This run uses the ASAP7 PDK with modified .lib files. The gates' delay, capacitance and power values were changed, so the results differ from those of the original ASAP7. The other PDK files (.lef, .gds, wire RC) are unchanged.

--- config.mk ---
export PLATFORM = asap7
export DESIGN_NAME = eqed_inject_ctrl
export DESIGN_NICKNAME = d
export VERILOG_FILES = /design/src/rtl/eqed_ctrl_pkg.sv /design/src/rtl/eqed_onehot_dec.sv /design/src/rtl/eqed_inject_ctrl.sv
export SDC_FILE = /design/constraint.sdc
export NUM_CORES = 1
export LEC_CHECK = 0
export BC_NLDM_LIB_FILES = /design/modified/asap7sc7p5t_AO_RVT_FF_nldm_211120.lib /design/modified/asap7sc7p5t_INVBUF_RVT_FF_nldm_220122.lib /design/modified/asap7sc7p5t_OA_RVT_FF_nldm_211120.lib /design/modified/asap7sc7p5t_SIMPLE_RVT_FF_nldm_211120.lib /design/modified/asap7sc7p5t_SEQ_RVT_FF_nldm_220123.lib
export BUFFER_PORTS_ARGS = -buffer_cell BUFx2_ASAP7_75t_R
export CAP_MARGIN = 0
export CORE_ASPECT_RATIO = 0.8
export CORE_UTILIZATION = 60
export CORNER = BC
export CTS_BUF_LIST = BUFx4_ASAP7_75t_R BUFx8_ASAP7_75t_R
export DETAILED_ROUTE_END_ITERATION = 7
export GPL_TIMING_DRIVEN = 0
export PLACE_DENSITY = 0.81
export SYNTH_ARGS = -nofsm -noshare
export SYNTH_HDL_FRONTEND = slang
export SYNTH_SLANG_ARGS = --single-unit
--- constraint.sdc ---
# times in ps, capacitances in fF
create_clock -name clk -period 330 [get_ports clk]
set_input_delay 33 -clock clk [delete_from_list [all_inputs] [get_ports clk]]
set_output_delay 33 -clock clk [all_outputs]
set_load 1 [all_outputs]
--- src/rtl/eqed_ctrl_pkg.sv ---
// Shared types and constants for the EQED bit-flip injection campaign controller.
package eqed_ctrl_pkg;

  localparam int DEF_NUM_FF     = 8;
  localparam int DEF_CNT_W      = 10;
  localparam int DEF_SIG_W      = 6;
  localparam int DUT_RST_CYCLES = 2;

  typedef enum logic [2:0] {
    IDLE,
    DUT_RST,
    WAIT_INJ,
    INJECT,
    OBSERVE,
    COMPARE,
    NEXT,
    FIN
  } state_t;

endpackage

--- src/rtl/eqed_onehot_dec.sv ---
// Binary index to one-hot select decoder; output is all-zero unless enabled.
module eqed_onehot_dec #(
  parameter int N  = 8,
  parameter int IW = $clog2(N)
) (
  input  logic [IW-1:0] idx,
  input  logic          en,
  output logic [N-1:0]  onehot
);

  // NOTE: combinational blocks assign every output a default first so no latch is inferred.
  always_comb begin
    onehot = '0;
    if (en) onehot[idx] = 1'b1;
  end

endmodule

--- src/rtl/eqed_inject_ctrl.sv ---
// EQED injection campaign controller: one single-bit-flip run per flip-flop, MISR compare per run.
// Optional build macro EQED_GOLDEN_CAPTURE_EN adds a fault-free golden-capture run per campaign.
module eqed_inject_ctrl
  import eqed_ctrl_pkg::*;
#(
  parameter int NUM_FF = DEF_NUM_FF,
  parameter int CNT_W  = DEF_CNT_W,
  parameter int SIG_W  = DEF_SIG_W
) (
  input  logic                       clk,
  input  logic                       rst,
  input  logic                       start,
  input  logic                       abort,
  input  logic [CNT_W-1:0]           inj_cycle,
  input  logic [CNT_W-1:0]           obs_len,
  input  logic [SIG_W-1:0]           sig_in,
  input  logic [SIG_W-1:0]           golden_sig,
  output logic                       dut_rst,
  output logic [NUM_FF-1:0]          sel_out,
  output logic                       busy,
  output logic                       result_valid,
  output logic [$clog2(NUM_FF)-1:0]  result_ff_idx,
  output logic                       result_detected,
  output logic [$clog2(NUM_FF+1)-1:0] detect_cnt,
  output logic                       done
);

  localparam int IDX_W  = $clog2(NUM_FF);
  localparam int DCNT_W = $clog2(NUM_FF + 1);
  localparam logic [CNT_W-1:0] ONE = CNT_W'(1);

  state_t             state, state_next;
  logic [CNT_W-1:0]   cnt, cnt_next;
  logic [CNT_W-1:0]   inj_q, obs_q, eff_inj, eff_obs;
  logic [IDX_W-1:0]   ff_idx;
  logic [DCNT_W-1:0]  det_q;
  logic [IDX_W-1:0]   res_idx_q;
  logic               res_det_q;
  logic [SIG_W-1:0]   ref_sig;
  logic               golden_run;
  logic               mismatch;
  logic               last_ff;
  logic               inj_en;
  logic               abort_now;

  // Zero timing values behave as one cycle.
  assign eff_inj   = (inj_q == '0) ? ONE : inj_q;
  assign eff_obs   = (obs_q == '0) ? ONE : obs_q;
  assign last_ff   = (ff_idx == IDX_W'(NUM_FF - 1));
  assign mismatch  = (sig_in != ref_sig);
  assign abort_now = abort && (state != IDLE);

  always_ff @(posedge clk) begin
    if (rst) begin
      state <= IDLE;
      cnt   <= '0;
    end else begin
      // NOTE: sequential state uses non-blocking assignments so every register samples pre-edge values.
      state <= state_next;
      cnt   <= cnt_next;
    end
  end

  // cnt is the per-phase cycle counter; WAIT_INJ starts at 1 on the first cycle after dut_rst falls,
  // so INJECT lands exactly on cycle eff_inj.
  always_comb begin
    state_next = state;
    cnt_next   = cnt;
    if (abort_now) begin
      state_next = IDLE;
      cnt_next   = '0;
    end else begin
      unique case (state)
        IDLE: begin
          if (start) begin
            state_next = DUT_RST;
            cnt_next   = '0;
          end
        end
        DUT_RST: begin
          if (cnt == CNT_W'(DUT_RST_CYCLES - 1)) begin
            cnt_next   = ONE;
            state_next = (eff_inj == ONE) ? INJECT : WAIT_INJ;
          end else begin
            cnt_next = cnt + ONE;
          end
        end
        WAIT_INJ: begin
          if (cnt == eff_inj - ONE) state_next = INJECT;
          else                      cnt_next   = cnt + ONE;
        end
        INJECT: begin
          state_next = OBSERVE;
          cnt_next   = ONE;
        end
        OBSERVE: begin
          if (cnt == eff_obs) state_next = COMPARE;
          else                cnt_next   = cnt + ONE;
        end
        COMPARE: begin
          // The golden run restarts the DUT for flip-flop 0 instead of advancing.
          state_next = golden_run ? DUT_RST : NEXT;
          cnt_next   = '0;
        end
        NEXT: begin
          state_next = last_ff ? FIN : DUT_RST;
          cnt_next   = '0;
        end
        FIN:     state_next = IDLE;
        default: state_next = IDLE;
      endcase
    end
  end

  assign dut_rst      = (state == DUT_RST);
  assign busy         = (state != IDLE);
  assign inj_en       = (state == INJECT) && !abort_now && !golden_run;
  assign result_valid = (state == COMPARE) && !abort_now && !golden_run;
  assign done         = (state == FIN) && !abort_now;

  // Live values during the compare pulse, held values afterwards.
  assign result_ff_idx   = result_valid ? ff_idx   : res_idx_q;
  assign result_detected = result_valid ? mismatch : res_det_q;
  assign detect_cnt      = det_q;

  always_ff @(posedge clk) begin
    if (rst) begin
      inj_q     <= '0;
      obs_q     <= '0;
      ff_idx    <= '0;
      det_q     <= '0;
      res_idx_q <= '0;
      res_det_q <= 1'b0;
    end else begin
      if (state == IDLE && start) begin
        inj_q  <= inj_cycle;
        obs_q  <= obs_len;
        ff_idx <= '0;
        det_q  <= '0;
      end
      if (result_valid) begin
        res_idx_q <= ff_idx;
        res_det_q <= mismatch;
        if (mismatch && det_q != DCNT_W'(NUM_FF)) det_q <= det_q + DCNT_W'(1);
      end
      if (state == NEXT && !abort_now && !last_ff) ff_idx <= ff_idx + IDX_W'(1);
    end
  end

`ifdef EQED_GOLDEN_CAPTURE_EN
  logic [SIG_W-1:0] golden_q;

  always_ff @(posedge clk) begin
    if (rst) begin
      golden_run <= 1'b0;
      golden_q   <= '0;
    end else if (state == IDLE && start) begin
      golden_run <= 1'b1;
    end else if (abort_now) begin
      golden_run <= 1'b0;
    end else if (state == COMPARE && golden_run) begin
      golden_q   <= sig_in;
      golden_run <= 1'b0;
    end
  end

  assign ref_sig = golden_q;
`else
  assign golden_run = 1'b0;
  assign ref_sig    = golden_sig;
`endif

  eqed_onehot_dec #(
    .N  (NUM_FF),
    .IW (IDX_W)
  ) u_sel_dec (
    .idx    (ff_idx),
    .en     (inj_en),
    .onehot (sel_out)
  );

endmodule

--- asap7_excerpts/config.mk ---
# Some lines of asap7/config.mk
# A value set with ?= is a default, which the design's own settings replace.
export DONT_USE_CELLS          = *x1p*_ASAP7* *xp*_ASAP7*
export DONT_USE_CELLS          += SDF* ICG*
export PLACE_DENSITY ?= 0.60
export MIN_ROUTING_LAYER       ?= M2
export MIN_CLK_ROUTING_LAYER   ?= M4
export MAX_ROUTING_LAYER       ?= M7
--- asap7_excerpts/tech.lef ---
# Some lines of asap7/lef/asap7_tech_1x_201209.lef
LAYER M2
  TYPE ROUTING ;
  DIRECTION HORIZONTAL ;
  WIDTH 0.018 ;
  PITCH 0.045 0.036 ;
END M2
LAYER M3
  TYPE ROUTING ;
  DIRECTION VERTICAL ;
  PITCH 0.036 ;
  WIDTH 0.018 ;
END M3
LAYER M4
  TYPE ROUTING ;
  DIRECTION HORIZONTAL ;
  PITCH 0.048 ;
  WIDTH 0.024 ;
END M4
LAYER M5
  TYPE ROUTING ;
  DIRECTION VERTICAL ;
  PITCH 0.048 ;
  WIDTH 0.024 ;
END M5
LAYER M6
  TYPE ROUTING ;
  DIRECTION HORIZONTAL ;
  PITCH 0.064 ;
  WIDTH 0.032 ;
END M6
LAYER M7
  TYPE ROUTING ;
  DIRECTION VERTICAL ;
  PITCH 0.064 ;
  WIDTH 0.032 ;
  TYPE ROUTING ;
  DIRECTION VERTICAL ;
END M7
# Some lines of asap7/lef/asap7sc7p5t_28_R_1x_220121a.lef
SITE asap7sc7p5t
  CLASS CORE ;
  SIZE 0.054 BY 0.270 ;
END asap7sc7p5t
--- asap7_excerpts/setRC.tcl ---
# Some lines of asap7/setRC.tcl
# Resistance in kohm and capacitance in fF, per um of wire. Final timing uses extracted values instead.
set_layer_rc -layer M2 -resistance 4.62311E-02 -capacitance 1.84542E-01
set_layer_rc -layer M3 -resistance 3.63251E-02 -capacitance 1.53955E-01
set_layer_rc -layer M4 -resistance 2.03083E-02 -capacitance 1.89434E-01
set_layer_rc -layer M5 -resistance 1.93005E-02 -capacitance 1.71593E-01
set_layer_rc -layer M6 -resistance 1.18619E-02 -capacitance 1.76146E-01
set_layer_rc -layer M7 -resistance 1.25311E-02 -capacitance 1.47030E-01
set_wire_rc -signal -resistance 3.23151E-02 -capacitance 1.73323E-01
set_wire_rc -clock -resistance 5.13971E-02 -capacitance 1.44549E-01
--- asap7_excerpts/modified/cells.lib ---
/* modified .lib: these are not the original PDK's values */
/* An excerpt, not the whole library; the values are the modified ones that the flow read. Cells:
   for some kinds of gate, the type with the most total area after synthesis of run 1. Some cells of
   the worst setup path after layout of run 1 are included. Delay tables are given for some arcs of
   that path, cut to the rows and columns near its slews and loads. The other tables are samples,
   cut to their first index points. All files have the units and conditions of the first. Other
   cells, attributes and tables are omitted. */
/* /design/modified/asap7sc7p5t_AO_RVT_FF_nldm_211120.lib (modified) */
library (asap7sc7p5t_AO_RVT_FF_nldm_211120) {
  delay_model : table_lookup;
  capacitive_load_unit (1,ff);
  leakage_power_unit : "1pW";
  time_unit : "1ps";
  voltage_unit : "1V";
  nom_voltage : 0.77;
  lu_table_template (delay_template_7x7_x1) {
    variable_1 : input_net_transition;
    variable_2 : total_output_net_capacitance;
  }
  cell (AOI211x1_ASAP7_75t_R) {
    area : 0.17496;
    leakage_power () {
      value : 20.7511;
    }
    pin (Y) {
      direction : output;
      function : "(!A1 * !B * !C) + (!A2 * !B * !C)";
      timing () {
        related_pin : "A1";
        timing_sense : negative_unate;
        timing_type : combinational;
        cell_rise (delay_template_7x7_x1) {
          index_1 ("10, 20, 40");
          index_2 ("0.72, 1.44");
          values ( \
            "10.1435, 12.7732", \
            "11.6166, 14.4386", \
            "13.5877, 16.7835" \
          );
        }
      }
    }
    pin (A1) {
      direction : input;
      capacitance : 0.869981;
    }
    pin (A2) {
      direction : input;
      capacitance : 0.94715;
    }
    pin (B) {
      direction : input;
      capacitance : 0.926319;
    }
    pin (C) {
      direction : input;
      capacitance : 1.0067;
    }
  }
}
/* /design/modified/asap7sc7p5t_INVBUF_RVT_FF_nldm_220122.lib (modified) */
library (asap7sc7p5t_INVBUF_RVT_FF_nldm_211120) {
  lu_table_template (delay_template_7x7_x1) {
    variable_1 : input_net_transition;
    variable_2 : total_output_net_capacitance;
  }
  cell (BUFx2_ASAP7_75t_R) {
    area : 0.0729;
    leakage_power () {
      value : 38.2706;
    }
    pin (Y) {
      direction : output;
      function : "A";
      timing () {
        related_pin : "A";
        timing_sense : positive_unate;
        timing_type : combinational;
        cell_fall (delay_template_7x7_x1) {
          index_1 ("5, 10");
          index_2 ("2.88, 5.76, 11.52, 23.04");
          values ( \
            "10.6117, 13.2063, 17.9268, 27.0788", \
            "11.7267, 14.3013, 19.0204, 28.1825" \
          );
        }
      }
    }
    pin (A) {
      direction : input;
      capacitance : 0.69245;
    }
  }
  cell (INVx1_ASAP7_75t_R) {
    area : 0.04374;
    leakage_power () {
      value : 23.4837;
    }
    pin (Y) {
      direction : output;
      function : "!A";
      timing () {
        related_pin : "A";
        timing_sense : negative_unate;
        timing_type : combinational;
        cell_rise (delay_template_7x7_x1) {
          index_1 ("5, 10, 20");
          index_2 ("0.72, 1.44, 2.88");
          values ( \
            "3.14032, 4.33438, 6.67255", \
            "4.03397, 5.35117, 7.6788", \
            "5.29867, 7.04831, 9.80532" \
          );
        }
      }
    }
    pin (A) {
      direction : input;
      capacitance : 0.64953;
    }
  }
}
/* /design/modified/asap7sc7p5t_OA_RVT_FF_nldm_211120.lib (modified) */
library (asap7sc7p5t_OA_RVT_FF_nldm_211120) {
  lu_table_template (delay_template_7x7_x1) {
    variable_1 : input_net_transition;
    variable_2 : total_output_net_capacitance;
  }
  power_lut_template (power_template_7x7_x1) {
    variable_1 : input_transition_time;
    variable_2 : total_output_net_capacitance;
  }
  cell (OA211x2_ASAP7_75t_R) {
    area : 0.11664;
    leakage_power () {
      value : 88.9947;
    }
    pin (Y) {
      direction : output;
      function : "(A1 * B * C) + (A2 * B * C)";
      internal_power () {
        related_pin : "C";
        when : "(!A1 * A2 * B)";
        rise_power (power_template_7x7_x1) {
          index_1 ("5, 10");
          index_2 ("1.44, 2.88, 5.76");
          values ( \
            "0.251546, 0.258122, 0.268243", \
            "0.249213, 0.255566, 0.265775" \
          );
        }
      }
    }
    pin (A1) {
      direction : input;
      capacitance : 0.465403;
    }
    pin (A2) {
      direction : input;
      capacitance : 0.49056;
    }
    pin (B) {
      direction : input;
      capacitance : 0.375835;
    }
    pin (C) {
      direction : input;
      capacitance : 0.384644;
    }
  }
  cell (OA31x2_ASAP7_75t_R) {
    area : 0.2187;
    pin (Y) {
      direction : output;
      function : "(A1 * B1) + (A2 * B1) + (A3 * B1)";
      timing () {
        related_pin : "A3";
        timing_sense : positive_unate;
        timing_type : combinational;
        cell_fall (delay_template_7x7_x1) {
          index_1 ("20, 40, 80");
          index_2 ("1.44, 2.88");
          values ( \
            "18.9353, 21.248", \
            "22.4629, 24.8516", \
            "27.2534, 29.7217" \
          );
        }
      }
    }
    pin (A1) {
      direction : input;
      capacitance : 0.840099;
    }
    pin (A2) {
      direction : input;
      capacitance : 0.843803;
    }
    pin (A3) {
      direction : input;
      capacitance : 0.996473;
    }
    pin (B1) {
      direction : input;
      capacitance : 0.478301;
    }
  }
}
/* /design/modified/asap7sc7p5t_SIMPLE_RVT_FF_nldm_211120.lib (modified) */
library (asap7sc7p5t_SIMPLE_RVT_FF_nldm_250407) {
  lu_table_template (delay_template_7x7) {
    variable_1 : input_net_transition;
    variable_2 : total_output_net_capacitance;
  }
  power_lut_template (power_template_7x7) {
    variable_1 : input_transition_time;
    variable_2 : total_output_net_capacitance;
  }
  cell (AND4x1_ASAP7_75t_R) {
    area : 0.10206;
    cell_leakage_power : 35.9009;
    leakage_power () {
      value : 35.9009;
    }
    pin (Y) {
      direction : output;
      function : "(A * B * C * D)";
      timing () {
        related_pin : "A";
        timing_sense : positive_unate;
        timing_type : combinational;
        cell_rise (delay_template_7x7) {
          index_1 ("5, 10, 20");
          index_2 ("0.72, 1.44, 2.88");
          values ( \
            "10.0882, 11.6174, 14.1844", \
            "10.7017, 12.2302, 14.7908", \
            "12.075, 13.5966, 16.1495" \
          );
        }
      }
    }
    pin (A) {
      direction : input;
      capacitance : 0.789108;
    }
    pin (B) {
      direction : input;
      capacitance : 0.736631;
    }
    pin (C) {
      direction : input;
      capacitance : 0.734533;
    }
    pin (D) {
      direction : input;
      capacitance : 0.756067;
    }
  }
  cell (NAND2x1_ASAP7_75t_R) {
    area : 0.08748;
    cell_leakage_power : 30.6696;
    leakage_power () {
      value : 30.6696;
    }
    pin (Y) {
      direction : output;
      function : "(!A) + (!B)";
    }
    pin (A) {
      direction : input;
      capacitance : 0.938713;
    }
    pin (B) {
      direction : input;
      capacitance : 0.940078;
    }
  }
  cell (NAND3x1_ASAP7_75t_R) {
    area : 0.16038;
    pin (Y) {
      direction : output;
      function : "(!A) + (!B) + (!C)";
      timing () {
        related_pin : "B";
        timing_sense : negative_unate;
        timing_type : combinational;
        cell_fall (delay_template_7x7) {
          index_1 ("10, 20, 40");
          index_2 ("5.76, 11.52");
          values ( \
            "8.97789, 14.7531", \
            "10.0652, 15.8536", \
            "11.894, 18.0245" \
          );
        }
      }
    }
    pin (A) {
      direction : input;
      capacitance : 1.23599;
    }
    pin (B) {
      direction : input;
      capacitance : 1.20231;
    }
    pin (C) {
      direction : input;
      capacitance : 1.16007;
    }
  }
  cell (NOR2x1_ASAP7_75t_R) {
    area : 0.08748;
    cell_leakage_power : 22.9365;
    leakage_power () {
      value : 22.9365;
    }
    pin (Y) {
      direction : output;
      function : "(!A * !B)";
      timing () {
        related_pin : "A";
        timing_sense : negative_unate;
        timing_type : combinational;
        cell_rise (delay_template_7x7) {
          index_1 ("5, 10, 20");
          index_2 ("0.72, 1.44");
          values ( \
            "4.25595, 5.44087", \
            "5.02041, 6.24315", \
            "6.00528, 7.46313" \
          );
        }
      }
    }
    pin (A) {
      direction : input;
      capacitance : 1.20928;
    }
    pin (B) {
      direction : input;
      capacitance : 1.22565;
    }
  }
  cell (OR3x1_ASAP7_75t_R) {
    area : 0.08748;
    cell_leakage_power : 31.3069;
    leakage_power () {
      value : 31.3069;
    }
    pin (Y) {
      direction : output;
      function : "(A) + (B) + (C)";
      timing () {
        related_pin : "A";
        timing_sense : positive_unate;
        timing_type : combinational;
        cell_fall (delay_template_7x7) {
          index_1 ("20, 40");
          index_2 ("0.72, 1.44");
          values ( \
            "19.8711, 22.1685", \
            "23.8799, 26.2553" \
          );
        }
      }
    }
    pin (A) {
      direction : input;
      capacitance : 0.588326;
    }
    pin (B) {
      direction : input;
      capacitance : 0.551868;
    }
    pin (C) {
      direction : input;
      capacitance : 0.581641;
    }
  }
  cell (XNOR2x2_ASAP7_75t_R) {
    area : 0.16038;
    cell_leakage_power : 115.774;
    leakage_power () {
      value : 115.774;
    }
    pin (Y) {
      direction : output;
      function : "(A * B) + (!A * !B)";
      timing () {
        related_pin : "A";
        timing_sense : non_unate;
        timing_type : combinational;
        cell_rise (delay_template_7x7) {
          index_1 ("5, 10, 20");
          index_2 ("1.44, 2.88");
          values ( \
            "13.0632, 14.4917", \
            "13.7911, 15.223", \
            "15.0651, 16.4952" \
          );
        }
      }
      internal_power () {
        related_pin : "B";
        rise_power (power_template_7x7) {
          index_1 ("5, 10, 20");
          index_2 ("1.44, 2.88");
          values ( \
            "0.922507, 0.937066", \
            "0.913694, 0.927382", \
            "0.908352, 0.922313" \
          );
        }
      }
    }
    pin (A) {
      direction : input;
      capacitance : 0.984838;
    }
    pin (B) {
      direction : input;
      capacitance : 0.923049;
    }
  }
}
/* /design/modified/asap7sc7p5t_SEQ_RVT_FF_nldm_220123.lib (modified) */
library (asap7sc7p5t_SEQ_RVT_FF_nldm_220123) {
  lu_table_template (delay_template_7x7) {
    variable_1 : input_net_transition;
    variable_2 : total_output_net_capacitance;
  }
  power_lut_template (passive_power_template_7x1) {
    variable_1 : input_transition_time;
  }
  cell (DFFHQNx1_ASAP7_75t_R) {
    area : 0.2916;
    leakage_power () {
      value : 117.544;
    }
    pin (QN) {
      direction : output;
      function : "IQN";
      timing () {
        related_pin : "CLK";
        timing_sense : non_unate;
        timing_type : rising_edge;
        cell_rise (delay_template_7x7) {
          index_1 ("10, 20");
          index_2 ("2.88, 5.76, 11.52, 23.04");
          values ( \
            "31.2913, 37.7786, 49.1183, 70.6986", \
            "33.1362, 39.61, 50.9395, 72.5265" \
          );
        }
      }
    }
    pin (CLK) {
      direction : input;
      capacitance : 0.459369;
      internal_power () {
        when : "(!D * !QN)";
        fall_power (passive_power_template_7x1) {
          index_1 ("5, 10");
          values ( \
            "0.613148, 0.608199" \
          );
        }
      }
    }
    pin (D) {
      direction : input;
      capacitance : 0.546788;
    }
    ff (IQN,IQNN) {
      clocked_on : "CLK";
      next_state : "!D";
    }
  }
}
(results with the modified .lib)
After elaboration in Yosys (flattened, before gate mapping)
Cells that the tools add are included.
{"block": "totals", "word_cells": 79, "ff_bits": 44, "inputBits": 36, "output_inout_bits": 20}
{"block": "op_classes", "mux": 24, "eq_ne": 20, "addsub": 4, "reduce_logical": 21, "n_lt_le_gt_ge": 2}
{"op": "two-way mux 10 bit", "count": 6}
{"op": "one-hot mux 10 bit (6 select lines)", "count": 1}
{"op": "two-way mux 3 bit", "count": 8}
{"op": "one-hot mux 3 bit (8 select lines)", "count": 1}
{"op": "== test 10 x 1 -> 1 bit, second input constant", "count": 2}
{"op": "== test 10 bit", "count": 2}
{"op": "logical NOT 10 bit", "count": 2}
{"op": "== test 3 bit, second input constant", "count": 5}
{"op": "two-way mux 4 bit", "count": 3}
{"op": "adder 10 x 1 -> 10 bit, second input constant", "count": 1}
{"op": "inequality test 2 bit, second input constant", "count": 5}
{"op": "subtractor 10 x 1 -> 10 bit, second input constant", "count": 1}
{"op": "logical AND 1 bit", "count": 9}
{"op": "two-way mux 8 bit", "count": 1}
{"op": "AND reduction 4 bit", "count": 2}
{"op": "== test 3 x 2 -> 1 bit, second input constant", "count": 2}
{"op": "inequality test 6 bit", "count": 1}
{"op": "nonzero test 6 bit", "count": 1}
{"op": "adder 4 x 1 -> 4 bit, second input constant", "count": 1}
{"op": "less-than comparator 3 x 4 -> 1 bit, second input constant", "count": 1}
{"op": "inequality test 4 bit, second input constant", "count": 1}
{"op": "OR reduction 2 bit", "count": 2}
{"op": "adder 3 x 1 -> 3 bit, second input constant", "count": 1}
{"op": "demux 1 bit (select 3 bit)", "count": 1}
{"op": "8 further kinds", "count": 11}

Logic depth before layout (Yosys ltp)
Gate-level depths: netlist of run 1.
{"block": "logic_depth", "depth_word": 6, "mapped_depth": 9, "depth_no_buf": 7}

Modules after synthesis
From an unflattened synthesis of run 1, not the netlist that was laid out.
{"block": "hier_totals", "cells_unflattened": 381, "hier_area_um2": 46.569}
{"module": "eqed_inject_ctrl", "area_per_inst_um2": 45.388, "instances": 1, "seq_area_each_um2": 12.830, "cells_each": 369}
{"module": "eqed_onehot_dec", "area_per_inst_um2": 1.181, "instances": 1, "seq_area_each_um2": 0.000, "cells_each": 12}

Worst setup path after synthesis of run 1
No wires, ideal clock.
{"block": "synth_path", "path_type": "register to register", "startpoint": "register inj_q[7]", "endpoint": "register cnt[5]", "t_required_ps": 319.4, "path_buffers": 1, "path_slack_ps": 139.3, "setup_ps": 10.6, "synth_period_minus_slack_ps": 190.7, "stages_incl_launch_ff": 9, "arrival_ps": 180.1, "cell_sequence": "DFFHQNx1 -> NAND3x1 -> OA31x2 -> OR5x1 -> OR5x1 -> OR3x1 -> BUFx2 -> AOI211x1 -> OA21x2"}
{"block": "synth_via", "elab_chain_len": 6}
{"item": "from (decl)", "line_no": "eqed_inject_ctrl.sv:34", "text": "logic [CNT_W-1:0] inj_q, obs_q, eff_inj, eff_obs;"}
{"item": "from (signal assigned)", "line_no": "eqed_inject_ctrl.sv:136", "text": "inj_q <= inj_cycle;"}
{"item": "logical NOT 10 bit", "line_no": "eqed_inject_ctrl.sv:47", "text": "assign eff_inj = (inj_q == '0) ? ONE : inj_q;"}
{"item": "two-way mux 10 bit *", "line_no": "eqed_inject_ctrl.sv:47"}
{"item": "subtractor 10 x 1 -> 10 bit *", "line_no": "eqed_inject_ctrl.sv:89", "text": "if (cnt == eff_inj - ONE) state_next = INJECT;"}
{"item": "== test 10 bit *", "line_no": "eqed_inject_ctrl.sv:89"}
{"item": "inequality test 2 bit (no source line) *"}
{"item": "AND reduction 4 bit (no source line) *"}
{"item": "to (signal assigned)", "line_no": "eqed_inject_ctrl.sv:60", "text": "cnt <= cnt_next;"}
{"item": "to (decl)", "line_no": "eqed_inject_ctrl.sv:33", "text": "logic [CNT_W-1:0] cnt, cnt_next;"}
Mark *: on every way between the ends. The rest lies on a longest branch, timed or not.
A chain may end at the register's enable or synchronous reset.

Final worst setup path of run 1
{"block": "layout_path", "startpoint": "register inj_q[7]", "endpoint": "register cnt[6]"}
The elaborated chain is that of the path after synthesis.

The excerpt's cells in the synthesized netlist of run 1
{"cell_type": "DFFHQNx1", "count": 44, "total_area_um2": 12.830}
{"cell_type": "OA211x2", "count": 45, "total_area_um2": 5.249}
{"cell_type": "XNOR2x2", "count": 21, "total_area_um2": 3.368}
{"cell_type": "BUFx2", "count": 40, "total_area_um2": 2.916}
{"cell_type": "NAND2x1", "count": 27, "total_area_um2": 2.362}
{"cell_type": "AND4x1", "count": 22, "total_area_um2": 2.245}
{"cell_type": "AOI211x1", "count": 10, "total_area_um2": 1.750}
{"cell_type": "OR3x1", "count": 19, "total_area_um2": 1.662}
{"cell_type": "INVx1", "count": 33, "total_area_um2": 1.443}
{"cell_type": "NOR2x1", "count": 11, "total_area_um2": 0.962}
{"cell_type": "NAND3x1", "count": 3, "total_area_um2": 0.481}
{"cell_type": "OA31x2", "count": 1, "total_area_um2": 0.219}
{"cell_type": "types not in the excerpt (19)", "count": 117, "total_area_um2": 12.203}
{"cell_type": "all cells", "count": 393, "total_area_um2": 47.691}

Slew, load and delay along the final worst setup path of run 1
Loads are pin plus wire capacitance. Wire resistance can move a delay away from a plain table lookup.
{"block": "layout_path_start", "path_type": "register to register", "launch_clock_arrival_ps": 28.7}
{"cell_type": "DFFHQNx1", "arc": "CLK->QN", "edges": "rise->rise", "input_wire_delay_ps": 0.0, "input_transition_ps": 12.0, "load_fF": 6.14, "cell_delay_ps": 38.7}
{"cell_type": "NAND3x1", "arc": "B->Y", "edges": "rise->fall", "input_wire_delay_ps": 0.6, "input_transition_ps": 32.1, "load_fF": 7.07, "cell_delay_ps": 12.1}
{"cell_type": "OA31x2", "arc": "A3->Y", "edges": "fall->fall", "input_wire_delay_ps": 1.2, "input_transition_ps": 20.7, "load_fF": 0.64, "cell_delay_ps": 17.8}
{"cell_type": "OR5x1", "arc": "A->Y", "edges": "fall->fall", "input_wire_delay_ps": 0.1, "input_transition_ps": 6.9, "load_fF": 0.75, "cell_delay_ps": 22.8}
{"cell_type": "OR5x1", "arc": "E->Y", "edges": "fall->fall", "input_wire_delay_ps": 0.1, "input_transition_ps": 10.2, "load_fF": 3.08, "cell_delay_ps": 37.1}
{"cell_type": "OR3x1", "arc": "A->Y", "edges": "fall->fall", "input_wire_delay_ps": 0.2, "input_transition_ps": 21.8, "load_fF": 0.72, "cell_delay_ps": 20.2}
{"cell_type": "BUFx2", "arc": "A->Y", "edges": "fall->fall", "input_wire_delay_ps": 0.0, "input_transition_ps": 7.7, "load_fF": 8.11, "cell_delay_ps": 15.1}
{"cell_type": "AOI211x1", "arc": "A1->Y", "edges": "fall->rise", "input_wire_delay_ps": 1.1, "input_transition_ps": 17.4, "load_fF": 0.78, "cell_delay_ps": 11.5}
{"cell_type": "OA21x2", "arc": "A1->Y", "edges": "rise->rise", "input_wire_delay_ps": 0.1, "input_transition_ps": 18.8, "load_fF": 0.59, "cell_delay_ps": 16.8}
{"block": "layout_path_end", "arrival_ps": 224.0, "t_required_ps": 353.6, "path_slack_ps": 129.6}

(results with the modified .lib)
==> results.ini, run 1 <==
[run_status]
status = finished clean

[sta]
rsz0062_at_grt = false
worst_slack_ps = 129.6
setup_tns_ps = 0
hold_ws_ps = 11.66
layout_min_cycle_time_ps = 200.4
slew_violations = 0
hold_violations = 0
maxSlewHeadroom = 0.7449
worst_pin_slew_ps = 81.62
setup_viol = 0
final.period_utilization = 0.6074
fin_worst_skew_ps = 2.163
fmax_mhz = 4989

[clocking]
clock_sinks = 44
htree_levels = 2
cts_buffers = 5
clk_path_buf_depth = 2
cts-root-buf = BUFx4
clock_latency_ps = 30
clk_pin_slew_ps = 13
post-cts-setup-buffers = 0
cts_tree = built
cts_hold_buf = 0
cts_resized = 0

[floorplan]
rows = 29
coreArea_um2 = 77.80
die-area_um2 = 119.4
die_h_um = 9.974
start_util = 0.6130
io_pins = 56
die_w_um = 11.97

[power_and_ir_drop]
p_leak_nw = 22.05
p_total_uw = 702.3
p_per_area_nw_per_um2 = 12990
vdd_drop_max_mv = 4.644

[finish]
final_cell_mix = 95 x BUFx2, 45 x OA211x2, 44 x DFFHQNx1, 33 x INVx1, 27 x NAND2x1
design_area_um2 = 54.05
diodes = 0
drive_gt1_frac = 0.5033
area_delta_synth_final_pct = 13.33
nNetsFinal = 491
final_common_cell = BUFx2
n_fill_cell = 434

[synth]
synth_top_cell_area_share = 0.2690
synth-seq-cells = 44
synth_area_leaders = DFFHQNx1 27%, OA211x2 11%, XNOR2x2 7.1%, BUFx2 6.1%, NAND2x1 5.0%
syn_area_per_cell_um2 = 0.1214
synth.net_count = 429
synth_area_um2 = 47.69
yosysWarnings = 1
ys_seq_area_frac = 0.2690
ys_types = 31
postSynthCellCount = 393
yosysTopAreaCell = DFFHQNx1

[routing]
wire_per_inst_um = 1.906
wl_m4_um = 107
wl_m2_um = 386
postRouteAntennaNets = 0
via_per_inst = 7.464
dr.max_layer_used = M5
drtIter0Drc = 71
post-route-drc-count = 0
drtPass1Iterations = 4
route.m3.wl_um = 447
vias = 3829
wirelength_um = 978

[placement]
globalplace.congestion = 0.5565
port_buffers = 55
pre_cts_slack_ps = 128.2
dp_hpwl_um = 753.4
place_area_um2 = 53.39

[worst_setup_path]
critPathMaxStageDelay_ps = 39
cp.arrival_ps = 224
cp-start-kind = register
crit_slowest_cell = DFFHQNx1
worst-setup-path-type = reg -> reg
timing.rr.start = inj_q[7]$_SDFFE_PP0P_
r2r_slack_ps = 130
end_kind = register
rr_worst_depth = 8
rr_endpoint = cnt[6]$_SDFFE_PP0P_
worstPathMaxFanout = 8
cp_common_cell = OR5x1
path_cells = NAND3x1 -> OA31x2 -> OR5x1 -> OR5x1 -> OR3x1 -> BUFx2 -> AOI211x1 -> OA21x2
required_ps = 354

[min_path]
hold_depth = 2
min_to = detect_cnt[0]$_SDFF_PP0_
holdCritPathClass = in -> reg
hp-start = rst

[global_route]
grt_max_degree = 14
grt_pass1_vias = 3500
overflow = 0
grtUsageTotal = 0.1036
grt_pass1_wl_um = 1588

[job]
max_cap_viol_count = 0

## Yosys cell counts
cell	count
INVx1	33
NAND2x1	27
AOI211x1	10
DFFHQNx1	44
AOI221x1	1
AND4x2	1
NOR2x1	11
OA211x2	45
OAI21x1	3
AND4x1	22
AND2x2	24
AO31x2	2
OR2x2	6
AO32x1	1
OR4x1	3
OR3x1	19
BUFx2	40
OA21x2	20
XNOR2x2	21
BUFx3	1
BUFx6f	2
AOI21x1	8
XOR2x2	3
NOR3x1	3
AND5x1	5
OA31x2	1
AO33x2	1
NAND3x1	3
AND3x1	22
OR5x1	3
AO21x1	8
## metal layers
layer	vias up	global-route usage
M1	1513	-
M2	2011	0.2500
M3	258	0.1881
M4	47	0.03863
M5	0	0.03145
M6	0	0
M7	-	0
## kinds of logic (layout without fill, tap and decap cells)
logic type,Yosys count,count (layout),synth area share
and+or+nand+nor,149,149,0.2956
AOI/OAI and AO/OA,100,100,0.2553
buffers and inverters,76,138,0.09936
DFF,44,44,0.2690
xor gates and xnor gates,24,24,0.08071
## how the worst max path moves through the flow
| stage | startpoint | endpoint | slack [ps] | cells after the start |
|---|---|---|---|---|
| floorplan | inj_q[7]$_SDFFE_PP0P_ | cnt[5]$_SDFFE_PP0P_ | 139 | 8 |
| global placement | cnt[2]$_SDFFE_PP0P_ | cnt[6]$_SDFFE_PP0P_ | 129 | 8 |
| detailed placement | cnt[2]$_SDFFE_PP0P_ | cnt[5]$_SDFFE_PP0P_ | 128 | 8 |
| CTS | inj_q[7]$_SDFFE_PP0P_ | cnt[5]$_SDFFE_PP0P_ | 132 | 8 |
| global route | inj_q[7]$_SDFFE_PP0P_ | cnt[6]$_SDFFE_PP0P_ | 123 | 8 |
| finish | inj_q[7]$_SDFFE_PP0P_ | cnt[6]$_SDFFE_PP0P_ | 130 | 8 |
## layout make-up
class                      count  area [um^2]  share of cell area
buffer                        43        3.295             0.06097
tap                           58        1.691             0.03129
clock inverter                 2       0.1458            0.002698
multi-input combinational    273        30.12              0.5573
clock buffer                   5       0.5103            0.009442
sequential                    44        12.83              0.2374
timing repair buffer          55        4.010             0.07418
inverter                      33        1.443             0.02671
## power by group
part           switching, mW  total (mW)  leakage, nW  internal, mW
logic                  0.177       0.374         16.2         0.197
clock network         0.0640       0.101        0.238        0.0370
registers             0.0290       0.227         5.59         0.198
## flip-flops by register name (all words and copies together), names as in the netlist
name	cells
obs_q	10
res_idx_q	3
cnt	10
res_det_q	1
detect_cnt	4
ff_idx	3
inj_q	10
state	3
## metrics by stage
stage	cells	util
2_1_floorplan	393	-
3_3_place_gp	506	0.6863
3_5_place_dp	506	0.6863
4_1_cts	513	0.6947
5_1_grt	513	0.6947
6_report	513	0.6947
## critical path: cells and delay by family (launching register included)
family / cells / cell delay, ps
buffers and inverters: 1 / 15
AND/OR/NAND/NOR: 4 / 92
AO/OA/AOI/OAI: 3 / 46
flip-flops: 1 / 39
(Power assumes the default switching activity.)
==> run 2: changes to the inputs <==
- CORE_UTILIZATION: 60 -> 54
- PLACE_DENSITY: 0.81 -> 0.77
- clock period: 330 -> 160 ps (I/O delays scaled with it)
(results with the modified .lib)
==> results.ini, run 2 (synthesis results as in run 1) <==
[run_status]
status = complete, but fails checks
violations = setup timing

[power_and_ir_drop]
p_sw_uw = 584.3
clock_power_share = 0.158
internal_power_uw = 963.9
p_seq_frac = 0.304
p_leak_nw = 23.45
vdd_drop_max_mv = 10.60
combinationalPowerShare = 0.537
p_per_area_nw_per_um2 = 27490
netSwitchingFraction = 0.3774

[finish]
final_cell_mix = 94 x BUFx2, 45 x OA211x2, 35 x DFFHQNx1, 33 x INVx1, 26 x NAND2x1
multi_input_area_um2 = 30.33
diodes = 0
final_common_cell = BUFx2
area_delta_synth_final_pct = 18.10
n_fill_cell = 451
nNetsFinal = 510
drive_gt1_frac = 0.5495
biggestRegsByFlops = cnt: 10 flops, inj_q: 10 flops, obs_q: 10 flops
regArea_um2 = 12.96

[sta]
worst_pin_slew_ps = 84.84
slew_violations = 0
fmax_mhz = 5363
setup_viol = 11
hold_violations = 0
layout_min_cycle_time_ps = 186.5
worst_slack_ps = -26.46
maxSlewHeadroom = 0.7349
fin_worst_skew_ps = 1.902
setup_tns_ps = -267.2
rsz0062_at_grt = true
final.period_utilization = 1.165

[routing]
drtIter0Drc = 122
drtPass1Iterations = 3
post-route-drc-count = 0
vias = 3933
via_per_inst = 7.351
postRouteAntennaNets = 0
wire_per_inst_um = 1.912
wirelength_um = 1023

[worst_setup_path]
end_kind = register
crit_slowest_cell = DFFHQNx1
cpLargestDelayFamily = simple AND/OR/NAND/NOR gates
cp.arrival_ps = 213
path_cells = BUFx6f -> AND4x2 -> BUFx3 -> AND4x1 -> XNOR2x2 -> OR3x1 -> OR4x1 -> BUFx3 -> AND4x1 -> OA21x2
worst-setup-path-type = reg -> reg
cp-start-kind = register
critPathMaxStageDelay_ps = 28
required_ps = 186
worstPathMaxFanout = 10
r2r_slack_ps = -26
path_buf_inv = 3

[clocking]
cts_tree = built
cts-root-buf = BUFx4
htree_levels = 2
cts_buffers = 5
clk_pin_slew_ps = 13
clock_latency_ps = 30
clock_sinks = 44
clk_path_buf_depth = 2

[floorplan]
io_pins = 56
die_w_um = 12.51
coreArea_um2 = 84.86
start_util = 0.5620
rows = 30
die-area_um2 = 130.1
die_h_um = 10.41

[global_route]
grt_max_degree = 15
grtUsageTotal = 0.09479
grt_pass1_vias = 3387
overflow = 0
grt_pass1_wl_um = 1593

[placement]
pre_cts_slack_ps = -34.04
globalplace.congestion = 0.5626
dp_hpwl_um = 754.6
port_buffers = 55

[min_path]
holdCritPathClass = in -> reg

[job]
max_cap_viol_count = 0

## run 2: cell count changes in the layout (fill, tap and decap cells not counted), sizes merged
cell / previous run / this run
BUF: 103 / 123
## run 2: area by class of cell
type	count	area share
Buffer	42	0.05747
Clock buffer	6	0.01217
Clock inverter	2	0.003106
Inverter	33	0.02563
Multi-Input combinational cell	273	0.5384
Sequential cell	44	0.2301
Tap cell	60	0.03106
Timing Repair Buffer	75	0.1020
## run 2: through the flow
stage | util | area, um^2 | power [mW] | instances | hold WS, ps
floorplan | - | 47.76 | 1.153 | 393 | 13.03
global placement | 0.6308 | 53.52 | 1.241 | 508 | 26.10
detailed placement | 0.6308 | 53.52 | 1.250 | 508 | 26.45
CTS | 0.6491 | 55.08 | 1.505 | 523 | 2.123
global route | 0.6637 | 56.32 | 1.599 | 535 | 2.399
finish | 0.6637 | 56.32 | 1.548 | 535 | 2.771
## run 2: final timing paths
kind                              start                        to  depth (start not counted)
setup / recovery  inj_q[1]$_SDFFE_PP0P_       cnt[9]$_SDFFE_PP0P_                         10
hold / removal                      rst  detect_cnt[2]$_SDFF_PP0_                          3
setup reg to reg  inj_q[1]$_SDFFE_PP0P_       cnt[9]$_SDFFE_PP0P_                         10
hold reg to reg    res_det_q$_SDFF_PP0_      res_det_q$_SDFF_PP0_                          2
## run 2: repair_timing
| item | in CTS | in global routing |
|---|---|---|
| hold endpoints to repair | 3 | 0 |
| setup buffers | 6 | 13 |
| gates resized for setup | 4 | 5 |
| endpoints found under the setup margin | 12 | 11 |
| hold buffers | 1 | 0 |
| pin swaps | 7 | 7 |
## run 2: power groups by stage
| stage | clock, mW | combinational [mW] | sequential, mW |
|---|---|---|---|
| 4_1_cts | 0.246 | 0.789 | 0.470 |
| 3_5_place_dp | 0 | 0.769 | 0.481 |
| 6_report | 0.245 | 0.832 | 0.471 |
| 3_3_place_gp | 0 | 0.761 | 0.480 |
| 5_1_grt | 0.260 | 0.864 | 0.474 |
| 2_1_floorplan | 0 | 0.681 | 0.472 |
## run 2: metal layers
metal	wire length (um)	track usage	vias to the layer above
M1	-	-	1551
M2	402	0.2325	2097
M3	486	0.1720	237
M4	99	0.03258	48
M5	34	0.02814	0
M6	0	0	0
M7	0	0	-
## run 2: worst reg2reg max path, delay by kind of cell, from the launching register on
kind                   cells  stage delay [ps]
buffers and inverters      3               36
AO/OA/AOI/OAI              1               14
XOR/XNOR                   1               15
flip-flops                 1               28
AND/OR/NAND/NOR            5               89
==> run 3: changes to the inputs <==
- CAP_MARGIN: 0 -> default
- MAX_ROUTING_LAYER: default -> M5
(results with the modified .lib)
==> results.ini, run 3 (synthesis results as in run 1) <==
[sta]
slew_violations = 0
hold_ws_ps = 2.530
worst_slack_ps = -27.11
hold_violations = 0
setup_viol = 11
fmax_mhz = 5344
final.period_utilization = 1.169
maxSlewHeadroom = 0.7310
fin_worst_skew_ps = 2.031
worst_pin_slew_ps = 86.06
layout_min_cycle_time_ps = 187.1
rsz0062_at_grt = true

[routing]
via_per_inst = 7.393
drtPass1Iterations = 5
wire_per_inst_um = 1.921
wirelength_um = 1026
vias = 3948
drtIter0Drc = 127
post-route-drc-count = 0
postRouteAntennaNets = 0

[power_and_ir_drop]
p_per_area_nw_per_um2 = 27470
clock_power_share = 0.159
combinationalPowerShare = 0.536
p_sw_uw = 584.6
p_leak_nw = 23.42
internal_power_uw = 960.1
p_seq_frac = 0.305
netSwitchingFraction = 0.3785
vdd_drop_max_mv = 10.65

[finish]
diodes = 0
final_common_cell = BUFx2
biggestRegsByFlops = cnt: 10 flops, inj_q: 10 flops, obs_q: 10 flops
postLayoutCoreUtil = 0.6627
design_area_um2 = 56.24
nNetsFinal = 509
area_delta_synth_final_pct = 17.92
final_cell_mix = 94 x BUFx2, 45 x OA211x2, 35 x DFFHQNx1, 33 x INVx1, 26 x NAND2x1
drive_gt1_frac = 0.5485

[worst_setup_path]
cp-start-kind = register
path_buf_inv = 3
cpLargestDelayFamily = simple AND/OR/NAND/NOR gates
critPathMaxStageDelay_ps = 28
path_cells = BUFx6f -> AND4x2 -> BUFx3 -> AND4x1 -> XNOR2x2 -> OR3x1 -> OR4x1 -> BUFx3 -> AND4x1 -> OA21x2
worstPathMaxFanout = 10
worst-setup-path-type = reg -> reg
cp.arrival_ps = 213
path_depth = 10
end_kind = register
crit_slowest_cell = DFFHQNx1
rr_worst_depth = 10
required_ps = 186

[floorplan]
coreArea_um2 = 84.86
rows = 30
die-area_um2 = 130.1
die_w_um = 12.51
start_util = 0.5620
io_pins = 56
die_h_um = 10.41

[placement]
dp_hpwl_um = 754.6
port_buffers = 55
globalplace.congestion = 0.5748
place_area_um2 = 53.52

[min_path]
hold_depth = 3
holdCritPathClass = in -> reg

[clocking]
clock_sinks = 44
clk_pin_slew_ps = 14
cts_tree = built
htree_levels = 2
clk_path_buf_depth = 2
cts-root-buf = BUFx4
cts_buffers = 5
clock_latency_ps = 30

[run_status]
violations = setup timing
status = complete, but fails checks

[global_route]
grt_pass1_vias = 3374
grtUsageTotal = 0.1234
grt_pass1_wl_um = 1598
grt_max_degree = 15
overflow = 0

[job]
max_cap_viol_count = 0

run 3: changes by cell type in the layout (fill, tap and decap cells not counted), sizes merged:
| cell | before | now |
|---|---|---|
| BUF | 123 | 122 |
run 3: worst paths after layout:
| check | from | endpoint | slack, ps |
|---|---|---|---|
| setup / recovery | inj_q[1]$_SDFFE_PP0P_ | cnt[9]$_SDFFE_PP0P_ | -27 |
| hold / removal | rst | ff_idx[0]$_SDFFE_PP0P_ | 3 |
| setup reg to reg | inj_q[1]$_SDFFE_PP0P_ | cnt[9]$_SDFFE_PP0P_ | -27 |
| hold reg to reg | res_det_q$_SDFF_PP0_ | res_det_q$_SDFF_PP0_ | 33 |
run 3: area by class of cell:
class / count / area, um^2
tap: 60 / 1.750
timing repair buffer: 74 / 5.657
inverter: 33 / 1.443
multi-input combinational: 273 / 30.33
clock buffer: 6 / 0.6853
clock inverter: 2 / 0.1750
fill: 452 / 28.62
sequential: 44 / 12.96
buffer: 42 / 3.237
run 3: repair_timing:
| action | in CTS | in global routing |
|---|---|---|
| pin swaps | 7 | 7 |
| hold buffers | 1 | 0 |
| hold endpoints to repair | 3 | 0 |
| setup buffers | 6 | 12 |
| gates resized for setup | 4 | 5 |
| setup endpoints to repair | 12 | 11 |
run 3: through the flow:
stage / setup slack, ps / power [mW] / setup TNS (ps) / std cells
after floorplan: -25.70 / 1.153 / -260.7 / 393
after global placement: -33.04 / 1.241 / -340.5 / 508
after detailed placement: -34.08 / 1.250 / -350.9 / 508
after CTS: -26.35 / 1.505 / -273.5 / 523
after global routing: -29.69 / 1.595 / -303.0 / 534
final: -27.11 / 1.545 / -270.4 / 534
run 3: power groups by stage:
stage               registers (mW)  logic (mW)  clock network (mW)
global route                 0.474       0.860               0.261
floorplan                    0.472       0.681                   0
CTS                          0.470       0.789               0.246
detailed placement           0.481       0.769                   0
global placement             0.480       0.761                   0
finish                       0.471       0.827               0.246
run 3: metal layers:
metal	part of all wire	routed length (um)	up-vias	GRT usage
M1	-	-	1549	-
M2	0.40	410	2091	0.2380
M3	0.47	478	258	0.1680
M4	0.094	96	50	0.02945
M5	0.040	41	0	0.03193
M6	0	0	0	-
M7	0	0	-	-
run 3: worst reg2reg max path, delay by kind of cell, from the launching register on:
family	cells	stage delay, ps
simple gates	5	90
buf+inv	3	36
flops	1	28
xor+xnor	1	15
compound gates	1	14
